This design was run with a modified .lib file in place of the original IHP SG13G2 PDK's. Gate delays, capacitances and power were changed (see the excerpt below), so these are not the results of the original IHP SG13G2. The PDK's .lef, .gds and wire RC files are unchanged.

--- config.mk ---
export PLATFORM = ihp-sg13g2
export DESIGN_NAME = run_detect_sched_flat
export DESIGN_NICKNAME = d
export VERILOG_FILES = /design/src/rtl/run_detect_sched_if.sv /design/src/rtl/run_detect_sched.sv /design/src/flat_wrapper.sv
export SDC_FILE = /design/constraint.sdc
export NUM_CORES = 1
export LEC_CHECK = 0
export ABC_AREA = 1
export BUFFER_PORTS_ARGS = -buffer_cell sg13g2_buf_4
export CORE_UTILIZATION = 50
export CTS_BUF_LIST = sg13g2_buf_16
export DETAILED_ROUTE_END_ITERATION = 16
export LIB_FILES = /design/modified/sg13g2_stdcell_typ_1p20V_25C.lib
export PLACE_DENSITY = 0.71
export REMOVE_ABC_BUFFERS = 1
export SYNTH_ARGS = -nofsm -noshare
export SYNTH_HDL_FRONTEND = slang
export SYNTH_SLANG_ARGS = --single-unit
--- constraint.sdc ---
create_clock -name clk -period 3.4 [get_ports clk]
set_clock_uncertainty 0.2 [all_clocks]
set_input_delay 0.51 -clock clk [delete_from_list [all_inputs] [get_ports clk]]
set_output_delay 0.51 -clock clk [all_outputs]
set_load 0.03 [all_outputs]
--- src/rtl/run_detect_sched_if.sv ---
// run_detect_sched_if: requester bus and run-flag outputs of the shared run detector.
interface run_detect_sched_if #(
  parameter int NREQ = 4,
  parameter int IDW  = $clog2(NREQ)
);
  logic [NREQ-1:0] req;
  logic [NREQ-1:0] din;
  logic [NREQ-1:0] gnt;
  logic [IDW-1:0]  gnt_id;
  logic            doutx;
  logic            douty;
  logic            dout_vld;
  logic            frame_done;
  logic            frame_abort;
  modport master (output req, din, input gnt, gnt_id, doutx, douty, dout_vld, frame_done, frame_abort);
  modport slave  (input req, din, output gnt, gnt_id, doutx, douty, dout_vld, frame_done, frame_abort);
endinterface

--- src/rtl/run_detect_sched.sv ---
// run_detect_sched: round-robin framed sharing of one consecutive-equal-bit run detector.
module run_detect_sched #(
  parameter  int NREQ      = 4,
  parameter  int FRAME_LEN = 8,
  localparam int IDW       = $clog2(NREQ)
) (
  input logic               clk,
  input logic               resetn,
  run_detect_sched_if.slave bus
);
  localparam int CW = $clog2(FRAME_LEN) + 1;
  typedef enum logic [1:0] {ARB, RUN, DONE} state_t;
  state_t          state_q;
  logic [NREQ-1:0] gnt_q;
  logic [IDW-1:0]  gnt_id_q, ptr_q, win_d, cand;
  logic [CW-1:0]   k_q;
  logic            h1_q, h2_q, x_q, y_q, vld_q, done_q, abort_q;
  logic            b, held;
  assign b    = bus.din[gnt_id_q];
  assign held = bus.req[gnt_id_q];
  // Scan offsets high to low so the nearest requester after the pointer wins.
  always_comb begin
    win_d = ptr_q;
    cand  = '0;
    for (int i = NREQ; i >= 1; i--) begin
      cand = IDW'((int'(ptr_q) + i) % NREQ);
      win_d = bus.req[cand] ? cand : win_d;
    end
  end
  always_ff @(posedge clk or negedge resetn)
    if (!resetn) begin
      state_q  <= ARB;
      gnt_q    <= '0;
      gnt_id_q <= '0;
      ptr_q    <= IDW'(NREQ - 1);
      k_q      <= '0;
      h1_q     <= 1'b0;
      h2_q     <= 1'b0;
      x_q      <= 1'b0;
      y_q      <= 1'b0;
      vld_q    <= 1'b0;
      done_q   <= 1'b0;
      abort_q  <= 1'b0;
    end else begin
      vld_q   <= 1'b0;
      x_q     <= 1'b0;
      y_q     <= 1'b0;
      done_q  <= 1'b0;
      abort_q <= 1'b0;
      case (state_q)
        ARB:
          if (|bus.req) begin
            gnt_q    <= NREQ'(1) << win_d;
            gnt_id_q <= win_d;
            ptr_q    <= win_d;
            k_q      <= '0;
            h1_q     <= 1'b0;
            h2_q     <= 1'b0;
            state_q  <= RUN;
          end
        RUN:
          if (!held) begin
            gnt_q   <= '0;
            done_q  <= 1'b1;
            abort_q <= 1'b1;
            state_q <= DONE;
          end else begin
            vld_q <= 1'b1;
            x_q   <= (k_q >= CW'(1)) && (b == h1_q);
            y_q   <= (k_q >= CW'(2)) && (b == h1_q) && (h1_q == h2_q);
            h1_q  <= b;
            h2_q  <= h1_q;
            k_q   <= k_q + CW'(1);
            if (k_q == CW'(FRAME_LEN - 1)) begin
              gnt_q   <= '0;
              done_q  <= 1'b1;
              state_q <= DONE;
            end
          end
        default: state_q <= ARB;
      endcase
    end
  assign bus.gnt         = gnt_q;
  assign bus.gnt_id      = gnt_id_q;
  assign bus.doutx       = x_q;
  assign bus.douty       = y_q;
  assign bus.dout_vld    = vld_q;
  assign bus.frame_done  = done_q;
  assign bus.frame_abort = abort_q;
endmodule

--- src/flat_wrapper.sv ---
// flat-port wrapper written by rule: the top's interface ports become plain ports
module run_detect_sched_flat 
#(
  parameter  int NREQ      = 4,
  parameter  int FRAME_LEN = 8,
  localparam int IDW       = $clog2(NREQ)
)
  (clk, resetn, bus_req, bus_din, bus_gnt, bus_gnt_id, bus_doutx, bus_douty, bus_dout_vld, bus_frame_done, bus_frame_abort);
  run_detect_sched_if #(.NREQ(NREQ)) bus_i ();
  input logic clk;
  input logic resetn;
  input wire logic [$bits(bus_i.req)-1:0] bus_req;
  input wire logic [$bits(bus_i.din)-1:0] bus_din;
  output wire logic [$bits(bus_i.gnt)-1:0] bus_gnt;
  output wire logic [$bits(bus_i.gnt_id)-1:0] bus_gnt_id;
  output wire logic [$bits(bus_i.doutx)-1:0] bus_doutx;
  output wire logic [$bits(bus_i.douty)-1:0] bus_douty;
  output wire logic [$bits(bus_i.dout_vld)-1:0] bus_dout_vld;
  output wire logic [$bits(bus_i.frame_done)-1:0] bus_frame_done;
  output wire logic [$bits(bus_i.frame_abort)-1:0] bus_frame_abort;
  assign bus_i.req = bus_req;
  assign bus_i.din = bus_din;
  assign bus_gnt = bus_i.gnt;
  assign bus_gnt_id = bus_i.gnt_id;
  assign bus_doutx = bus_i.doutx;
  assign bus_douty = bus_i.douty;
  assign bus_dout_vld = bus_i.dout_vld;
  assign bus_frame_done = bus_i.frame_done;
  assign bus_frame_abort = bus_i.frame_abort;
  run_detect_sched #(.NREQ(NREQ), .FRAME_LEN(FRAME_LEN)) u_core (.clk(clk), .resetn(resetn), .bus(bus_i));
endmodule
--- ihp-sg13g2_excerpts/config.mk ---
# From ihp-sg13g2/config.mk (excerpt)
# The design's config.mk overrides what is set with ?=.
export DONT_USE_CELLS += \
sg13g2_lgcp_1 \
sg13g2_sighold \
sg13g2_slgcp_1 \
sg13g2_dfrbp_2
export IO_PLACER_V ?= Metal2
export IO_PLACER_H ?= Metal3
export CORE_MARGIN ?= 17.5
export PLACE_DENSITY ?= 0.65
export MIN_ROUTING_LAYER    ?= Metal2
export MAX_ROUTING_LAYER    ?= Metal5
--- ihp-sg13g2_excerpts/tech.lef ---
# From ihp-sg13g2/lef/sg13g2_tech.lef (excerpt)
LAYER Metal1
  TYPE ROUTING ;
  DIRECTION HORIZONTAL ;
  PITCH 0.42 ;
  WIDTH 0.16 ;
END Metal1
LAYER Metal2
  TYPE ROUTING ;
  DIRECTION VERTICAL ;
  PITCH 0.48 ;
  WIDTH 0.20 ;
END Metal2
LAYER Metal3
  TYPE ROUTING ;
  DIRECTION HORIZONTAL ;
  PITCH 0.42 ;
  WIDTH 0.20 ;
END Metal3
LAYER Metal4
  TYPE ROUTING ;
  DIRECTION VERTICAL ;
  PITCH 0.48 ;
  WIDTH 0.20 ;
END Metal4
LAYER Metal5
  TYPE ROUTING ;
  DIRECTION HORIZONTAL ;
  PITCH 0.42 ;
  WIDTH 0.20 ;
END Metal5
# From ihp-sg13g2/lef/sg13g2_stdcell.lef (excerpt)
SITE CoreSite
  CLASS CORE ;
  SIZE 0.48 BY 3.78 ;
END CoreSite
--- ihp-sg13g2_excerpts/setRC.tcl ---
# From ihp-sg13g2/setRC.tcl (excerpt)
# kohm/um and pF/um, for estimates until the routed wires are extracted.
set_layer_rc -layer Metal2 -resistance 2.53519E-03 -capacitance 1.69121E-04
set_layer_rc -layer Metal3 -resistance 1.54329E-03 -capacitance 1.82832E-04
set_layer_rc -layer Metal4 -resistance 6.31424E-04 -capacitance 1.66454E-04
set_layer_rc -layer Metal5 -resistance 6.84051E-04 -capacitance 8.57431E-05
set_wire_rc -signal -resistance 2.07259E-03 -capacitance 1.73072E-04
set_wire_rc -clock -resistance 2.48603E-03 -capacitance 1.44812E-04
--- ihp-sg13g2_excerpts/modified/cells.lib ---
/* modified .lib (not the original values) */
/* Excerpt of the modified library that the flow read. It holds, for a selection of cell families,
   the type with the most total area after synthesis of run 1. It also covers part of the worst
   setup path after synthesis of run 1. Delay tables are given for some arcs of that path, cut to
   the rows and columns near its slews and loads. Further tables are examples, with their first few
   index points only. Other cells, attributes and tables are omitted. */
/* /design/modified/sg13g2_stdcell_typ_1p20V_25C.lib (modified) */
library (sg13g2_stdcell_typ_1p20V_25C) {
  delay_model : table_lookup;
  capacitive_load_unit (1,pf);
  leakage_power_unit : "1pW";
  time_unit : "1ns";
  voltage_unit : "1V";
  input_threshold_pct_fall : 50;
  input_threshold_pct_rise : 50;
  nom_voltage : 1.2;
  output_threshold_pct_fall : 50;
  output_threshold_pct_rise : 50;
  slew_lower_threshold_pct_fall : 20;
  slew_lower_threshold_pct_rise : 20;
  slew_upper_threshold_pct_fall : 80;
  slew_upper_threshold_pct_rise : 80;
  power_lut_template (POWER_7x7ds1) {
    variable_1 : input_transition_time;
    variable_2 : total_output_net_capacitance;
  }
  lu_table_template (TIMING_DELAY_7x7ds1) {
    variable_1 : input_net_transition;
    variable_2 : total_output_net_capacitance;
  }
  power_lut_template (passive_POWER_7x1ds1) {
    variable_1 : input_transition_time;
  }
  cell (sg13g2_a21oi_1) {
    area : 9.072;
    cell_leakage_power : 130.504;
    pin (Y) {
      direction : "output";
      function : "!((A1*A2)+B1)";
      max_capacitance : 0.3;
      timing () {
        related_pin : "A1";
        timing_sense : negative_unate;
        timing_type : combinational;
        cell_rise (TIMING_DELAY_7x7ds1) {
          index_1 ("0.0186, 0.0966, 0.174");
          index_2 ("0.001, 0.0234");
          values ( \
            "0.0398737, 0.151898", \
            "0.0617506, 0.179488", \
            "0.0737261, 0.202684" \
          );
        }
      }
      internal_power () {
        related_pin : "B1";
        rise_power (POWER_7x7ds1) {
          index_1 ("0.0186, 0.0966");
          index_2 ("0.001, 0.0234");
          values ( \
            "0.00178587, 0.00214219", \
            "0.00173854, 0.00194401" \
          );
        }
      }
    }
    pin (A1) {
      direction : "input";
      capacitance : 0.00274267;
      rise_capacitance : 0.00271719;
      fall_capacitance : 0.00276815;
    }
    pin (A2) {
      direction : "input";
      capacitance : 0.00277504;
      rise_capacitance : 0.0028172;
      fall_capacitance : 0.00273288;
    }
    pin (B1) {
      direction : "input";
      capacitance : 0.00261924;
      rise_capacitance : 0.00268341;
      fall_capacitance : 0.00255509;
    }
  }
  cell (sg13g2_buf_16) {
    area : 45.36;
    cell_leakage_power : 1648.61;
    pin (X) {
      direction : "output";
      function : "A";
      max_capacitance : 4.8;
      timing () {
        related_pin : "A";
        timing_sense : positive_unate;
        timing_type : combinational;
        cell_rise (TIMING_DELAY_7x7ds1) {
          index_1 ("0.0186, 0.0966");
          index_2 ("0.001, 0.3744");
          values ( \
            "0.0542905, 0.126044", \
            "0.0908017, 0.163713" \
          );
        }
      }
    }
    pin (A) {
      direction : "input";
      capacitance : 0.0139809;
      rise_capacitance : 0.0142154;
      fall_capacitance : 0.0137465;
    }
  }
  cell (sg13g2_dfrbpq_1) {
    area : 48.9888;
    cell_leakage_power : 980.191;
    pin (Q) {
      direction : "output";
      function : "IQ";
      max_capacitance : 0.3;
      timing () {
        related_pin : "CLK";
        timing_sense : non_unate;
        timing_type : rising_edge;
        cell_rise (TIMING_DELAY_7x7ds1) {
          index_1 ("0.0186, 0.0966");
          index_2 ("0.001, 0.0234, 0.039");
          values ( \
            "0.217274, 0.307963, 0.368172", \
            "0.269497, 0.360986, 0.421356" \
          );
        }
      }
    }
    pin (CLK) {
      direction : "input";
      capacitance : 0.00180029;
      rise_capacitance : 0.00193008;
      fall_capacitance : 0.00164887;
      internal_power () {
        rise_power (passive_POWER_7x1ds1) {
          index_1 ("0.0186, 0.0966");
          values ( \
            "0.010384, 0.0100209" \
          );
        }
      }
    }
    pin (D) {
      direction : "input";
      capacitance : 0.000922753;
      rise_capacitance : 0.000916195;
      fall_capacitance : 0.000929318;
    }
    pin (RESET_B) {
      direction : "input";
      capacitance : 0.00330633;
      rise_capacitance : 0.00331278;
      fall_capacitance : 0.00330095;
    }
    ff (IQ,IQN) {
      clear : "RESET_B'";
      clocked_on : "CLK";
      next_state : "D";
    }
  }
  cell (sg13g2_inv_1) {
    area : 5.4432;
    cell_leakage_power : 87.5744;
    pin (Y) {
      direction : "output";
      function : "!(A)";
      max_capacitance : 0.3;
    }
    pin (A) {
      direction : "input";
      capacitance : 0.00192119;
      rise_capacitance : 0.00195586;
      fall_capacitance : 0.00188653;
    }
  }
  cell (sg13g2_inv_4) {
    area : 10.8864;
    pin (Y) {
      direction : "output";
      function : "!(A)";
      max_capacitance : 1.2;
      timing () {
        related_pin : "A";
        timing_sense : negative_unate;
        timing_type : combinational;
        cell_rise (TIMING_DELAY_7x7ds1) {
          index_1 ("0.0186, 0.0966");
          index_2 ("0.001, 0.0936");
          values ( \
            "0.0245637, 0.124082", \
            "0.045667, 0.186431" \
          );
        }
      }
    }
    pin (A) {
      direction : "input";
      capacitance : 0.00751814;
      rise_capacitance : 0.00765294;
      fall_capacitance : 0.00738327;
    }
  }
  cell (sg13g2_nand2_1) {
    area : 7.2576;
    cell_leakage_power : 86.9328;
    pin (Y) {
      direction : "output";
      function : "!(A*B)";
      max_capacitance : 0.3;
      internal_power () {
        related_pin : "B";
        rise_power (POWER_7x7ds1) {
          index_1 ("0.0186, 0.0966, 0.174");
          index_2 ("0.001, 0.0234");
          values ( \
            "0.0015537, 0.00167122", \
            "0.00143219, 0.00156279", \
            "0.00152486, 0.00151367" \
          );
        }
      }
    }
    pin (A) {
      direction : "input";
      capacitance : 0.00265506;
      rise_capacitance : 0.00269343;
      fall_capacitance : 0.00261668;
    }
    pin (B) {
      direction : "input";
      capacitance : 0.00273987;
      rise_capacitance : 0.00284835;
      fall_capacitance : 0.00263138;
    }
  }
  cell (sg13g2_nand2_2) {
    area : 10.8864;
    pin (Y) {
      direction : "output";
      function : "!(A*B)";
      max_capacitance : 0.6;
      timing () {
        related_pin : "A";
        timing_sense : negative_unate;
        timing_type : combinational;
        cell_fall (TIMING_DELAY_7x7ds1) {
          index_1 ("0.0186, 0.0966");
          index_2 ("0.001, 0.0468");
          values ( \
            "0.032478, 0.15033", \
            "0.0569371, 0.198765" \
          );
        }
      }
    }
    pin (A) {
      direction : "input";
      capacitance : 0.00514429;
      rise_capacitance : 0.00522948;
      fall_capacitance : 0.00505911;
    }
    pin (B) {
      direction : "input";
      capacitance : 0.00525608;
      rise_capacitance : 0.00547613;
      fall_capacitance : 0.00503603;
    }
  }
  cell (sg13g2_nor2_1) {
    area : 7.2576;
    cell_leakage_power : 117.751;
    pin (Y) {
      direction : "output";
      function : "!(A+B)";
      max_capacitance : 0.3;
    }
    pin (A) {
      direction : "input";
      capacitance : 0.00212848;
      rise_capacitance : 0.00210853;
      fall_capacitance : 0.00214843;
    }
    pin (B) {
      direction : "input";
      capacitance : 0.00204334;
      rise_capacitance : 0.00209494;
      fall_capacitance : 0.00199174;
    }
  }
  cell (sg13g2_nor2_2) {
    area : 10.8864;
    pin (Y) {
      direction : "output";
      function : "!(A+B)";
      max_capacitance : 0.3;
      timing () {
        related_pin : "B";
        timing_sense : negative_unate;
        timing_type : combinational;
        cell_fall (TIMING_DELAY_7x7ds1) {
          index_1 ("0.0186, 0.0966, 0.174");
          index_2 ("0.001, 0.0234");
          values ( \
            "0.0215352, 0.0518953", \
            "0.0421103, 0.0948843", \
            "0.0529542, 0.123022" \
          );
        }
      }
    }
    pin (A) {
      direction : "input";
      capacitance : 0.00406232;
      rise_capacitance : 0.00403032;
      fall_capacitance : 0.00409433;
    }
    pin (B) {
      direction : "input";
      capacitance : 0.00392302;
      rise_capacitance : 0.00402578;
      fall_capacitance : 0.00382026;
    }
  }
  cell (sg13g2_o21ai_1) {
    area : 9.072;
    cell_leakage_power : 217.821;
    pin (Y) {
      direction : "output";
      function : "!((A1+A2)*B1)";
      max_capacitance : 0.3;
      timing () {
        related_pin : "A1";
        timing_sense : negative_unate;
        timing_type : combinational;
        cell_rise (TIMING_DELAY_7x7ds1) {
          index_1 ("0.0186, 0.0966, 0.174");
          index_2 ("0.001, 0.0234");
          values ( \
            "0.0882308, 0.295188", \
            "0.12586, 0.337962", \
            "0.150327, 0.37457" \
          );
        }
      }
    }
    pin (A1) {
      direction : "input";
      capacitance : 0.00320297;
      rise_capacitance : 0.00329097;
      fall_capacitance : 0.00311497;
    }
    pin (A2) {
      direction : "input";
      capacitance : 0.00317357;
      rise_capacitance : 0.00335116;
      fall_capacitance : 0.00299598;
    }
    pin (B1) {
      direction : "input";
      capacitance : 0.00304915;
      rise_capacitance : 0.00313464;
      fall_capacitance : 0.00296366;
    }
  }
  cell (sg13g2_or2_1) {
    area : 9.072;
    cell_leakage_power : 218.3;
    pin (X) {
      direction : "output";
      function : "(A+B)";
      max_capacitance : 0.3;
      timing () {
        related_pin : "A";
        timing_sense : positive_unate;
        timing_type : combinational;
        cell_rise (TIMING_DELAY_7x7ds1) {
          index_1 ("0.0186, 0.0966, 0.174");
          index_2 ("0.001, 0.0234, 0.039");
          values ( \
            "0.0479117, 0.10399, 0.140908", \
            "0.0795008, 0.136024, 0.172987", \
            "0.0998725, 0.157134, 0.194063" \
          );
        }
      }
    }
    pin (A) {
      direction : "input";
      capacitance : 0.00246875;
      rise_capacitance : 0.0024593;
      fall_capacitance : 0.00247819;
    }
    pin (B) {
      direction : "input";
      capacitance : 0.00229712;
      rise_capacitance : 0.00234896;
      fall_capacitance : 0.00224527;
    }
  }
  cell (sg13g2_xnor2_1) {
    area : 14.5152;
    cell_leakage_power : 323.313;
    pin (Y) {
      direction : "output";
      function : "!(A^B)";
      max_capacitance : 0.3;
      timing () {
        related_pin : "A";
        timing_sense : non_unate;
        timing_type : combinational;
        cell_rise (TIMING_DELAY_7x7ds1) {
          index_1 ("0.0186, 0.0966, 0.174");
          index_2 ("0.001, 0.0234, 0.039");
          values ( \
            "0.0500444, 0.171502, 0.254239", \
            "0.0753828, 0.201096, 0.284169", \
            "0.0911234, 0.226658, 0.310448" \
          );
        }
      }
    }
    pin (A) {
      direction : "input";
      capacitance : 0.0037666;
      rise_capacitance : 0.00378884;
      fall_capacitance : 0.00374436;
    }
    pin (B) {
      direction : "input";
      capacitance : 0.00340917;
      rise_capacitance : 0.00342344;
      fall_capacitance : 0.0033949;
    }
  }
}
(results with the modified .lib)
After elaboration in Yosys (flattened, before gate mapping)
Index checks and enable logic that the tools add are counted.
{"block": "totals", "reg_bits": 21, "input_bits": 10, "out_inout_bits": 11, "wordCells": 85}
{"block": "op_classes", "n_addsub": 5, "n_lt_le_gt_ge": 7, "n_eq_ne": 7, "shift": 1, "mux": 43, "reduce_logical": 10}
{"op": "2-to-1 mux 1 bit", "count": 20}
{"op": "2-to-1 mux 4 bit", "count": 5}
{"op": "case mux 4 bit (2 select lines)", "count": 2}
{"op": "less-than comparator 2 x 3 -> 1 bit (second input constant)", "count": 5}
{"op": "2-to-1 mux 2 bit", "count": 7}
{"op": "binary-select mux 1 bit (select 2 bit)", "count": 6}
{"op": "AND reduction 3 bit", "count": 2}
{"op": "adder 2 x 1 -> 2 bit (second input constant)", "count": 2}
{"op": "adder 2 bit (second input constant)", "count": 2}
{"op": "adder 4 x 1 -> 4 bit (second input constant)", "count": 1}
{"op": "== test 4 x 3 -> 1 bit (second input constant)", "count": 1}
{"op": "greater-or-equal comparator 4 x 1 -> 1 bit (second input constant)", "count": 1}
{"op": "greater-or-equal comparator 4 x 2 -> 1 bit (second input constant)", "count": 1}
{"op": "!= test 2 x 1 -> 1 bit (second input constant)", "count": 2}
{"op": "case mux 1 bit (2 select lines)", "count": 2}
{"op": "case mux 2 bit (2 select lines)", "count": 1}
{"op": "AND reduction 2 bit", "count": 2}
{"op": "OR reduction 4 bit", "count": 1}
{"op": "<< shifter 1 x 2 -> 4 bit (first input constant)", "count": 1}
{"op": "logical AND 1 bit", "count": 3}
{"op": "!= test 3 bit (second input constant)", "count": 1}
{"op": "== test 1 bit", "count": 2}
{"op": "== test 2 x 1 -> 1 bit (second input constant)", "count": 1}
{"op": "logical NOT 2 bit", "count": 1}
{"op": "nonzero test 2 bit", "count": 1}

Depth between registers and ports, before layout
Gate-level depths: netlist of run 1.
{"block": "depth", "word_depth": 10, "ltp_mapped": 10, "mapped_depth_nobuf": 9}

Worst setup path before layout of run 1
Ideal clock, no wire load.
{"block": "synth_path", "path_type": "input-to-reg", "start": "input port bus_req[1]", "end": "register u_core.gnt_q[2] (netlist: u_core.bus.gnt[2])", "t_arrival_ns": 1.052, "required_time_ns": 3.036, "path_slack_ns": 1.984, "path_stages": 9, "cell_sequence": "inv_2 -> a21oi_1 -> nand2_2 -> a21oi_2 -> a21oi_2 -> inv_4 -> nor2_2 -> a21oi_1 -> inv_2"}
{"block": "synth_between", "elab_chain_cells": 9}
{"element": "start, declared", "line": "flat_wrapper.sv:12", "source": "input wire logic [$bits(bus_i.req)-1:0] bus_req;"}
{"element": "binary-select mux 1 bit (select 2 bit)", "line": "run_detect_sched.sv:27", "source": "win_d = bus.req[cand] ? cand : win_d;"}
{"element": "2-to-1 mux 1 bit (implied by the code)", "line": "run_detect_sched.sv:27"}
{"element": "2-to-1 mux 2 bit (4 in series)", "line": "run_detect_sched.sv:27"}
{"element": "<< shifter 1 x 2 -> 4 bit", "line": "run_detect_sched.sv:53", "source": "gnt_q <= NREQ'(1) << win_d;"}
{"element": "2-to-1 mux 4 bit", "line": "run_detect_sched.sv:52", "source": "if (|bus.req) begin"}
{"element": "case mux 4 bit (2 select lines)", "line": "run_detect_sched.sv:50", "source": "case (state_q)"}
{"element": "end signal, assigned", "line": "run_detect_sched.sv:53"}
{"element": "end, declared", "line": "run_detect_sched.sv:14", "source": "logic [NREQ-1:0] gnt_q;"}
Several ways; a longest one is shown, not always the timed one. The select of a mux whose other input is x is not followed.
A chain may end at the register's enable or synchronous reset.

Worst setup path after layout of run 1
{"block": "layout_path", "start": "input port bus_req[0]", "end": "register u_core.k_q[2]"}
{"block": "layout_between", "elab_chain_cells": 4}
{"element": "binary-select mux 1 bit (select 2 bit)", "line": "run_detect_sched.sv:20", "source": "assign held = bus.req[gnt_id_q];"}
{"element": "2-to-1 mux 1 bit (implied by the code)", "line": "run_detect_sched.sv:20"}
{"element": "!= test 2 x 1 -> 1 bit (no line)"}
{"element": "AND reduction 3 bit (no line) *"}
{"element": "end signal, assigned", "line": "run_detect_sched.sv:73", "source": "k_q <= k_q + CW'(1);"}
{"element": "end, declared", "line": "run_detect_sched.sv:16", "source": "logic [CW-1:0] k_q;"}
Every way passes the cells marked *; elsewhere a longest branch is shown, timed or not. The select of a mux whose other input is x is not followed.

Cells and area after synthesis of run 1, for the excerpt's cell types
{"cell_type": "dfrbpq_1", "count": 21, "total_area_um2": 1028.8}
{"cell_type": "a21oi_1", "count": 19, "total_area_um2": 172.4}
{"cell_type": "nand2_1", "count": 16, "total_area_um2": 116.1}
{"cell_type": "inv_1", "count": 14, "total_area_um2": 76.2}
{"cell_type": "nand2_2", "count": 7, "total_area_um2": 76.2}
{"cell_type": "nor2_1", "count": 9, "total_area_um2": 65.3}
{"cell_type": "xnor2_1", "count": 4, "total_area_um2": 58.1}
{"cell_type": "nor2_2", "count": 5, "total_area_um2": 54.4}
{"cell_type": "buf_16", "count": 1, "total_area_um2": 45.4}
{"cell_type": "o21ai_1", "count": 2, "total_area_um2": 18.1}
{"cell_type": "or2_1", "count": 2, "total_area_um2": 18.1}
{"cell_type": "inv_4", "count": 1, "total_area_um2": 10.9}
{"cell_type": "other types (14)", "count": 41, "total_area_um2": 458.9}
{"cell_type": "all cells", "count": 142, "total_area_um2": 2198.9}

Cell delays on the worst setup path before layout of run 1
Ideal clock, no wire load.
{"block": "synth_launch", "path_type": "input-to-reg", "port_arrival_ns": 0.5100}
{"cell_type": "inv_2", "pins": "A->Y", "edges": "rise->fall", "input_slew_ns": 0.0000, "fanout": 1, "load_pF": 0.0028, "arc_delay_ns": 0.0222, "t_out_ns": 0.5322}
{"cell_type": "a21oi_1", "pins": "A1->Y", "edges": "fall->rise", "input_slew_ns": 0.0113, "fanout": 1, "load_pF": 0.0052, "arc_delay_ns": 0.0589, "t_out_ns": 0.5911}
{"cell_type": "nand2_2", "pins": "A->Y", "edges": "rise->fall", "input_slew_ns": 0.0816, "fanout": 2, "load_pF": 0.0081, "arc_delay_ns": 0.0734, "t_out_ns": 0.6645}
{"cell_type": "a21oi_2", "pins": "A2->Y", "edges": "fall->rise", "input_slew_ns": 0.0554, "fanout": 9, "load_pF": 0.0260, "arc_delay_ns": 0.1182, "t_out_ns": 0.7827}
{"cell_type": "a21oi_2", "pins": "A1->Y", "edges": "rise->fall", "input_slew_ns": 0.1169, "fanout": 5, "load_pF": 0.0154, "arc_delay_ns": 0.0892, "t_out_ns": 0.8719}
{"cell_type": "inv_4", "pins": "A->Y", "edges": "fall->rise", "input_slew_ns": 0.0663, "fanout": 2, "load_pF": 0.0080, "arc_delay_ns": 0.0470, "t_out_ns": 0.9188}
{"cell_type": "nor2_2", "pins": "B->Y", "edges": "rise->fall", "input_slew_ns": 0.0362, "fanout": 2, "load_pF": 0.0055, "arc_delay_ns": 0.0332, "t_out_ns": 0.9521}
{"cell_type": "a21oi_1", "pins": "A2->Y", "edges": "fall->rise", "input_slew_ns": 0.0288, "fanout": 1, "load_pF": 0.0039, "arc_delay_ns": 0.0642, "t_out_ns": 1.0163}
{"cell_type": "inv_2", "pins": "A->Y", "edges": "rise->fall", "input_slew_ns": 0.0518, "fanout": 1, "load_pF": 0.0009, "arc_delay_ns": 0.0358, "t_out_ns": 1.0521}
{"block": "synth_path_end", "t_arrival_ns": 1.0521, "required_time_ns": 3.0362, "path_slack_ns": 1.9840}

(results with the modified .lib)
==> metrics.txt, run 1 <==
status completed; Worst VDD drop 3.062 mV; global placement routability congestion 0.5015; Clock Latency Late Sink about 0.12 ns; internal power 0.9315 mW; total of max-cap violations 0; Setup Buffers After CTS 0; Worst Setup End Kind flop; most common cell after layout, fill and taps aside dfrbpq_1; Yosys warnings 1; DP Wirelength 2740 µm; Crit path largest cell delay 0.17 ns; power share of the clock group about 27%; fin crit share 45.97%; Final Hold Viols 0; flops & latches, synth 21; die width 101.3 µm; Detail Route Antenna Nets 0; final WL 3390 µm; maximum level of the CTS H-tree 2; hold buffer count at cts 0; commonest non-fill, non-tap cells in the layout dfrbpq_1 (21), buf_4 (20), a21oi_1 (19), inv_1 (17), nand2_1 (16); Crit. Startpoint bus_req[0]; Port Buffers 20; max-fanout violation count 0; setup tns final 0 ns; Clock transition at path regs 0.02 ns; startpoint types input pin; critical path class in2reg; crit path time final 1.563 ns; sequential fraction of the synthesis area a little under half; crit path DAT 1.29 ns; Final nets 182; Die H about 100 µm; share of layout cells above drive strength 1 between 30% and 40%; critical path cell sequence buf_4, nand2b_2, nand2_2, a21oi_2, buf_1, nor2_2, a21oi_2, o21ai_1; CTS tree done; # clock sinks 21; Via density 5.636; First-pass DRT Iterations 4; die area 10,270 µm²; vias in the first global route approximately 980; switching share of power 28.59%; GRT Total Usage 4.992%; CTS buffer count 5; Final Max Slew Viols 0; # diodes 0; Cells after Synth between 100 and 150; Max-slew headroom between 90 and 100%; net switching power about 0.37 mW; combinational family with the most area after synthesis simple AND/OR/NAND/NOR gates; post_cts resized 0; Core Box Area between 4000 and 5000 µm²; CTS root buf buf_16; DRC viols 0; Setup-failing EPs final 0; Flop pwr share 37.4%; GR Overflow Total 0; RSZ-0062 raised after global routing false; worst min-delay path class reg2reg; initial antenna violation count 0; Metal4 global-route usage 0%; GRT Metal2 Usage a little over an eighth; simple-gate share of the synthesized area 23.52%; Leak between 150 and 200 nW; synthesized area per cell 15.49 µm²; global-route wire length before repair 5896 µm; Peak Freq 639.8 MHz; Synth Cell Area 2199 µm²; register area about 1000 µm²; Compound-Gate Fraction of Synth Area ~16%; GRT Max-Usage Layer Metal2; final core utilization 64.28%; Rows 17; xor/xnor share of the synthesized area 3.301%; Top delay family on crit path simple AND/OR/NAND/NOR gates; Netlist cell types 26; wire per inst 19.60 µm; Vias 975; Initial Utilization 52.04%; slowest CP cell nor2_2; Area Overhead vs Synth 23.51%; io pins 21; multi-input logic area 943.5 µm²; tapcell count 0; WP buf/inv 2; Iter 0 DRT Violations 62; Worst-Margin Slew 0.2496 ns; hold_sp u_core.k_q[3]$_DFFE_PN0P_; RR Startpoint u_core.bus.gnt_id[0]$_DFFE_PN0P_; CTS max path bufs 2; Top cell by count, worst path a21oi_2; Crit path required time 3.12 ns; Logic pwr share 35.6%; pwr/cell area about 480 nW/µm²; largest net degree at the start of global routing 9; # fillers 209; Metal3 Use GR a little over 7%; mux contribution to synthesized area 0%; worst-path fanout max 8
## tightest hold or removal path, cell delays in order (launching register included)
cell and delay [ns]:
dfrbpq_1 0.25, a22oi_1 0.06, inv_1 0.04
## Yosys cell counts
library cell  count  area [µm²]
nor2_2            5       54.43
o21ai_1           2       18.14
nand2b_2          1       14.52
a22oi_1           3       32.55
nor2b_1           6       54.43
nor2_1            9       65.32
inv_2             8       58.06
buf_16            1       45.36
xnor2_1           4       58.06
inv_4             1       10.89
dfrbpq_1         21        1029
inv_8             2       36.29
nand3_1           2       18.14
or2_1             2       18.14
inv_1            14       76.20
nand2_1          16       116.1
nand2b_1          5       45.36
xor2_1            1       14.52
nand2_2           7       76.20
nor3_1            1       9.072
nand4_1           1       10.89
nor4_2            1       21.77
a21oi_1          19       172.4
nor2b_2           1       12.70
a21oi_2           8       116.1
a221oi_1          1       14.52
## state kept, by name, summed over array words and instances, names as in the netlist, 2 cells and up
signal,flops
u_core.bus.gnt,4
u_core.state_q,2
u_core.ptr_q,2
u_core.k_q,4
u_core.bus.gnt_id,2
## power by group through the flow
stage,sequential [mW],combinational [mW],clock [mW]
2_1_floorplan,0.522,0.281,0
3_3_place_gp,0.488,0.455,0
3_5_place_dp,0.490,0.464,0
4_1_cts,0.489,0.470,0.357
5_1_grt,0.496,0.525,0.367
6_report,0.488,0.464,0.353
## per-layer routing
layer / vias up / wire, µm / part of all wire, %
Metal4: 0 / 36 / 1.1
Metal5: - / 0 / 0
Metal2: 433 / 1889 / 56
Metal3: 10 / 1464 / 43
Metal1: 532 / - / -
## kinds of logic after synthesis
family	count (synthesis)
AOI/OAI and AO/OA	33
buffers and inverters	26
and+or+nand+nor	57
xor gates and xnor gates	5
DFF	21
## final cells by class
class	instances	share of cell area [%]
clock inverters	3	0.6012
inverters	25	6.680
flip-flops and latches	21	37.88
clock buffers	5	8.350
multi-input cells	95	34.74
repair buffers	24	11.76
## through the flow
step	area, µm²	setup slack, ns	hold WS [ns]	power [mW]	std cells
global placement	2473	1.738	0.1980	0.9430	165
detailed placement	2473	1.713	0.1932	0.9545	165
CTS	2716	1.838	0.2006	1.315	173
finish	2716	1.837	0.2018	1.305	173
global route	2716	1.722	0.2250	1.388	173
floorplan	2154	1.984	0.1633	0.8031	141
## path summary, 6_finish.rpt
kind                                              endpoint  slack (ns)  depth (start not counted)
setup / recovery                 u_core.k_q[2]$_DFFE_PN0P_        1.84                          8
hold reg to reg                  u_core.k_q[3]$_DFFE_PN0P_        0.20                          2
max in group asynchronous  u_core.bus.frame_done$_DFF_PN0_        2.16                          3
setup reg to reg                 u_core.k_q[2]$_DFFE_PN0P_        1.88                          7
hold / removal                   u_core.k_q[3]$_DFFE_PN0P_        0.20                          2
min in group asynchronous          u_core.h1_q$_DFFE_PN0P_        0.43                          1
Note: power is estimated with default switching activity, not from simulation.
==> run 2, diff against run 1 <==
==> constraint.sdc (replaced) <==
create_clock -name clk -period 1.45 [get_ports clk]
set_clock_uncertainty 0.2 [all_clocks]
set_input_delay 0.2175 -clock clk [delete_from_list [all_inputs] [get_ports clk]]
set_output_delay 0.2175 -clock clk [all_outputs]
set_load 0.03 [all_outputs]
(results with the modified .lib)
==> metrics.txt, run 2 (synthesis results as in run 1) <==
Leak 160.5 nW; share of layout cells above drive strength 1 35.23%; tapcell count 0; maximum level of the CTS H-tree 2; crit path time final about 1.3 ns; initial antenna violation count 0; # diodes 0; CTS max path bufs 2; global-route wire length before repair 6105 µm; Final nets between 150 and 200; Via density 5.614; vias in the first global route roughly 1,100; most common cell after layout, fill and taps aside buf_4; Detail Route Antenna Nets 0; CTS root buf buf_16; final core utilization approximately two thirds; Core Box Area roughly 4200 µm²; Worst VDD drop 14.10 mV; post_cts resized 0; DRC viols 0; hold buffer count at cts 0; global placement routability congestion 0.5100; Final Hold Viols 0; total of max-cap violations 0; setup tns final 0 ns; Setup Buffers After CTS 0; startpoint types flop; Peak Freq approximately 740 MHz; Die H 101.3 µm; # clock sinks 21; largest net degree at the start of global routing 9; io pins 21; worst min-delay path class in2async; worst-path fanout max 8; GR Overflow Total 0; GRT Total Usage 5.082%; Area Overhead vs Synth 25.41%; Final Max Slew Viols 0; die width 101.3 µm; Vias between 900 and 1,000; die area just over 10,000 µm²; First-pass DRT Iterations 4; Clock Latency Late Sink around 0.12 ns; DP Wirelength approximately 2800 µm; Worst R2R Path Depth 10; Worst Setup End Kind flop; Rows 17; final WL 3427 µm; RR Endpoint u_core.bus.gnt[3]$_DFFE_PN0P_; Clock transition at path regs about 0.02 ns; max-fanout violation count 0; critical path class reg2reg; placed insts ~170; CTS tree done; RSZ-0062 raised after global routing false; Crit path required time ~1.2 ns; R2R setup slack between 0.1 and 0.15 ns; fin crit share 92.69%; wire per inst 19.47 µm; RR Startpoint u_core.ptr_q[0]$_DFFE_PN1P_; Setup-failing EPs final 0; CTS buffer count 5; commonest non-fill, non-tap cells in the layout buf_4 (20), a21oi_1 (19), dfrbpq_1 (19), inv_1 (17), nand2_1 (16); Initial Utilization 52.04%; crit path DAT 1.11 ns; Max-slew headroom 93.46%; Final Non-Filler Cells 176; pwr/cell area ~1100 nW/µm²; Port Buffers 20; Worst-Margin Slew around 0.16 ns; Iter 0 DRT Violations 24; status completed
run 2: cell count changes in the layout (fill, tap and decap cells not counted):
| cell | change |
|---|---|
| dfrbpq_2 | +2 |
| buf_8 | +1 |
| dfrbpq_1 | -2 |
| buf_1 | +2 |
run 2: per-stage QoR:
| step | setup WS (ns) | hold WS [ns] | area, µm² | total power [mW] |
|---|---|---|---|---|
| floorplan | 0.03841 | 0.1523 | 2154 | 1.883 |
| global placement | 0.08603 | 0.1837 | 2497 | 2.227 |
| detailed placement | 0.05060 | 0.1964 | 2497 | 2.251 |
| CTS | 0.02993 | 0.1260 | 2740 | 3.093 |
| global route | 0.002672 | 0.1296 | 2758 | 3.311 |
| finish | 0.1059 | 0.1283 | 2758 | 3.104 |
run 2: layout make-up:
class / instances / area [µm²]
multi-input combinational: 95 / 943.5
sequential: 21 / 1032
clock buffer: 5 / 226.8
fill: 212 / 1468
inverter: 25 / 181.4
clock inverter: 3 / 16.33
timing repair buffer: 27 / 357.4
run 2: per-layer routing:
| layer | vias up | track usage, % | wire length [µm] |
|---|---|---|---|
| Metal5 | - | 0 | 0 |
| Metal3 | 8 | 7.811 | 1525 |
| Metal1 | 543 | - | - |
| Metal2 | 437 | 13.28 | 1872 |
| Metal4 | 0 | 0 | 29 |
run 2: power by group:
part / internal (mW) / switching, mW
Sequential: 1.05 / 0.0864
Clock: 0.683 / 0.144
Combinational: 0.494 / 0.648
Total: 2.23 / 0.879
run 2: worst max-delay path, cell delays in order, from the launching register on:
cell and delay, ns:
dfrbpq_2 0.27, buf_8 0.09, inv_8 0.04, nand2_1 0.04
a21oi_1 0.06, nor2_1 0.10, a21oi_2 0.07, xnor2_1 0.12
nor2b_2 0.08, a21oi_1 0.06, inv_2 0.04
run 2: worst max-delay path by stage:
| stage | start | to | slack, ns | cells after the start |
|---|---|---|---|---|
| finish | u_core.ptr_q[0]$_DFFE_PN1P_ | u_core.bus.gnt[3]$_DFFE_PN0P_ | 0.11 | 10 |
| CTS | u_core.ptr_q[0]$_DFFE_PN1P_ | u_core.bus.gnt[3]$_DFFE_PN0P_ | 0.03 | 10 |
| global route | u_core.k_q[1]$_DFFE_PN0P_ | u_core.bus.gnt[1]$_DFFE_PN0P_ | 0.003 | 8 |
| floorplan | u_core.bus.gnt_id[0]$_DFFE_PN0P_ | u_core.bus.gnt[2]$_DFFE_PN0P_ | 0.04 | 9 |
| global placement | u_core.ptr_q[0]$_DFFE_PN1P_ | u_core.bus.gnt[1]$_DFFE_PN0P_ | 0.09 | 10 |
| detailed placement | u_core.ptr_q[0]$_DFFE_PN1P_ | u_core.bus.gnt[3]$_DFFE_PN0P_ | 0.05 | 10 |
==> run 3, diff against run 2 <==
--- a/config.mk
+++ b/config.mk
@@ -6,7 +6,7 @@
 export NUM_CORES = 1
 export LEC_CHECK = 0
 export ABC_AREA = 1
-export BUFFER_PORTS_ARGS = -buffer_cell sg13g2_buf_4
+export BUFFER_PORTS_ARGS = -buffer_cell sg13g2_buf_2
 export CORE_UTILIZATION = 50
 export CTS_BUF_LIST = sg13g2_buf_16
 export DETAILED_ROUTE_END_ITERATION = 16
(results with the modified .lib)
==> metrics.txt, run 3 (synthesis results as in run 1) <==
status completed; # diodes 0; DRC viols 0; final core utilization 62.43%; Final nets 184; Iter 0 DRT Violations 29; register area 1029 µm²; die area 10,270 µm²; initial antenna violation count 0; CTS tree done; most common cell after layout, fill and taps aside dfrbpq_1; share of layout cells above drive strength 1 36.00%; Clock Latency Late Sink between 0.1 and 0.15 ns; Area Overhead vs Synth 19.97%; Setup Buffers After CTS 0; Peak Freq 732.2 MHz; crit path DAT approximately 1.1 ns; Max-slew headroom 92.81%; die width 101.3 µm; RR Startpoint u_core.ptr_q[0]$_DFFE_PN1P_; DP Wirelength 2729 µm; Rows 17; Final Max Slew Viols 0; crit path capture u_core.bus.gnt[2]$_DFFE_PN0P_; Clock transition at path regs ~0.020 ns; global-route wire length before repair between 5000 and 6000 µm; critical path class reg2reg; Detail Route Antenna Nets 0; worst min-delay path class in2async; startpoint types flop; tapcell count 0; final instance area around 2600 µm²; pwr/cell area 1151 nW/µm²; # fillers 211; Crit. Startpoint u_core.ptr_q[0]$_DFFE_PN1P_; fin crit share 94.19%; max-fanout violation count 0; io pins 21; Final Hold Viols 0; vias in the first global route 1,041; multi-input logic area 950.7 µm²; RR Endpoint u_core.bus.gnt[2]$_DFFE_PN0P_; Die H 101.3 µm; Top cell by count, worst path a21oi_1; CTS buffer count 5; total of max-cap violations 0; Tot Pwr a little over 3 mW; # clock sinks 21; Crit path required time 1.21 ns; Vias roughly 970; largest net degree at the start of global routing 9; Worst-Margin Slew 0.1803 ns; Port Buffers 20; CTS root buf buf_16; GRT Total Usage 5.082%; Crit path largest cell delay 0.24 ns; CTS max path bufs 2; worst-path fanout max 6; Placed Area 2380 µm²; R2R setup slack around 0.084 ns; final WL 3447 µm; Initial Utilization between 50% and 60%; First-pass DRT Iterations 4; wire per inst 19.70 µm; slowest CP cell dfrbpq_1; crit path time final 1.366 ns; Leak 168.4 nW; global placement routability congestion 0.5147; GR Overflow Total 0; critical path cell sequence buf_4, inv_8, nand2_1, a21oi_1, nor2_1, a21oi_2, xnor2_1, nor2b_1, a21oi_1, inv_2; commonest non-fill, non-tap cells in the layout dfrbpq_1 (21), buf_2 (20), a21oi_1 (19), inv_1 (16), nand2_1 (16); Setup-failing EPs final 0; Via density 5.537; Worst Setup End Kind flop; Worst VDD drop roughly 14 mV; Core Box Area 4226 µm²; Worst R2R Path Depth 10; maximum level of the CTS H-tree 2
run 3: cell types whose count changed in the layout (fill, tap and decap cells not counted), sizes merged:
cell,previous run,this run
buf,32,31
run 3: cell type report:
type	instances	share of cell area (%)
repair buffers	26	8.803
clock buffers	5	8.597
multi-input cells	95	36.04
inverters	25	6.946
clock inverters	3	0.6190
flip-flops and latches	21	39.00
run 3: how the worst min path moves through the flow:
stage | start | end | slack (ns) | cells after the start
3_3_place_gp | u_core.h2_q$_DFFE_PN0P_ | u_core.bus.douty$_DFF_PN0_ | 0.19 | 2
6_report | resetn | u_core.k_q[1]$_DFFE_PN0P_ | 0.14 | 1
2_1_floorplan | resetn | u_core.bus.dout_vld$_DFF_PN0_ | 0.15 | 0
5_1_grt | resetn | u_core.k_q[1]$_DFFE_PN0P_ | 0.15 | 1
3_5_place_dp | u_core.k_q[3]$_DFFE_PN0P_ | u_core.k_q[3]$_DFFE_PN0P_ | 0.20 | 2
4_1_cts | resetn | u_core.k_q[1]$_DFFE_PN0P_ | 0.14 | 1
run 3: power breakdown:
group	internal, mW	total [mW]	switching (mW)
clock	0.683	0.827	0.144
combinational	0.426	1.08	0.656
sequential	1.04	1.13	0.0831
total	2.15	3.04	0.883
run 3: worst max-delay path: cells and delay by family, from the launching register on:
kind                   cells  cell delay, ns
AND/OR/NAND/NOR            3            0.26
flip-flops                 1            0.24
AO/OA/AOI/OAI              3            0.23
buffers and inverters      3            0.21
XOR/XNOR                   1            0.08
run 3: layer usage:
metal	GRT usage [%]	vias to the layer above	wire length, µm
Metal1	-	536	-
Metal2	12.33	423	1757
Metal3	8.500	10	1643
Metal4	0	0	45
Metal5	0	-	0
run 3: timing repair:
item                       4_1_cts  5_1_grt
hold buffers                     0        0
setup endpoints to repair        0        3
resized for setup                0        4
run 3: metrics by stage:
step	setup WS [ns]	std cells	hold slack, ns	setup TNS [ns]
3_3_place_gp	0.09892	167	0.1925	0
3_5_place_dp	0.09801	167	0.2030	0
5_1_grt	-0.005712	175	0.1487	-0.009501
2_1_floorplan	0.03841	141	0.1523	0
4_1_cts	0.08623	175	0.1388	0
6_report	0.08429	175	0.1389	0
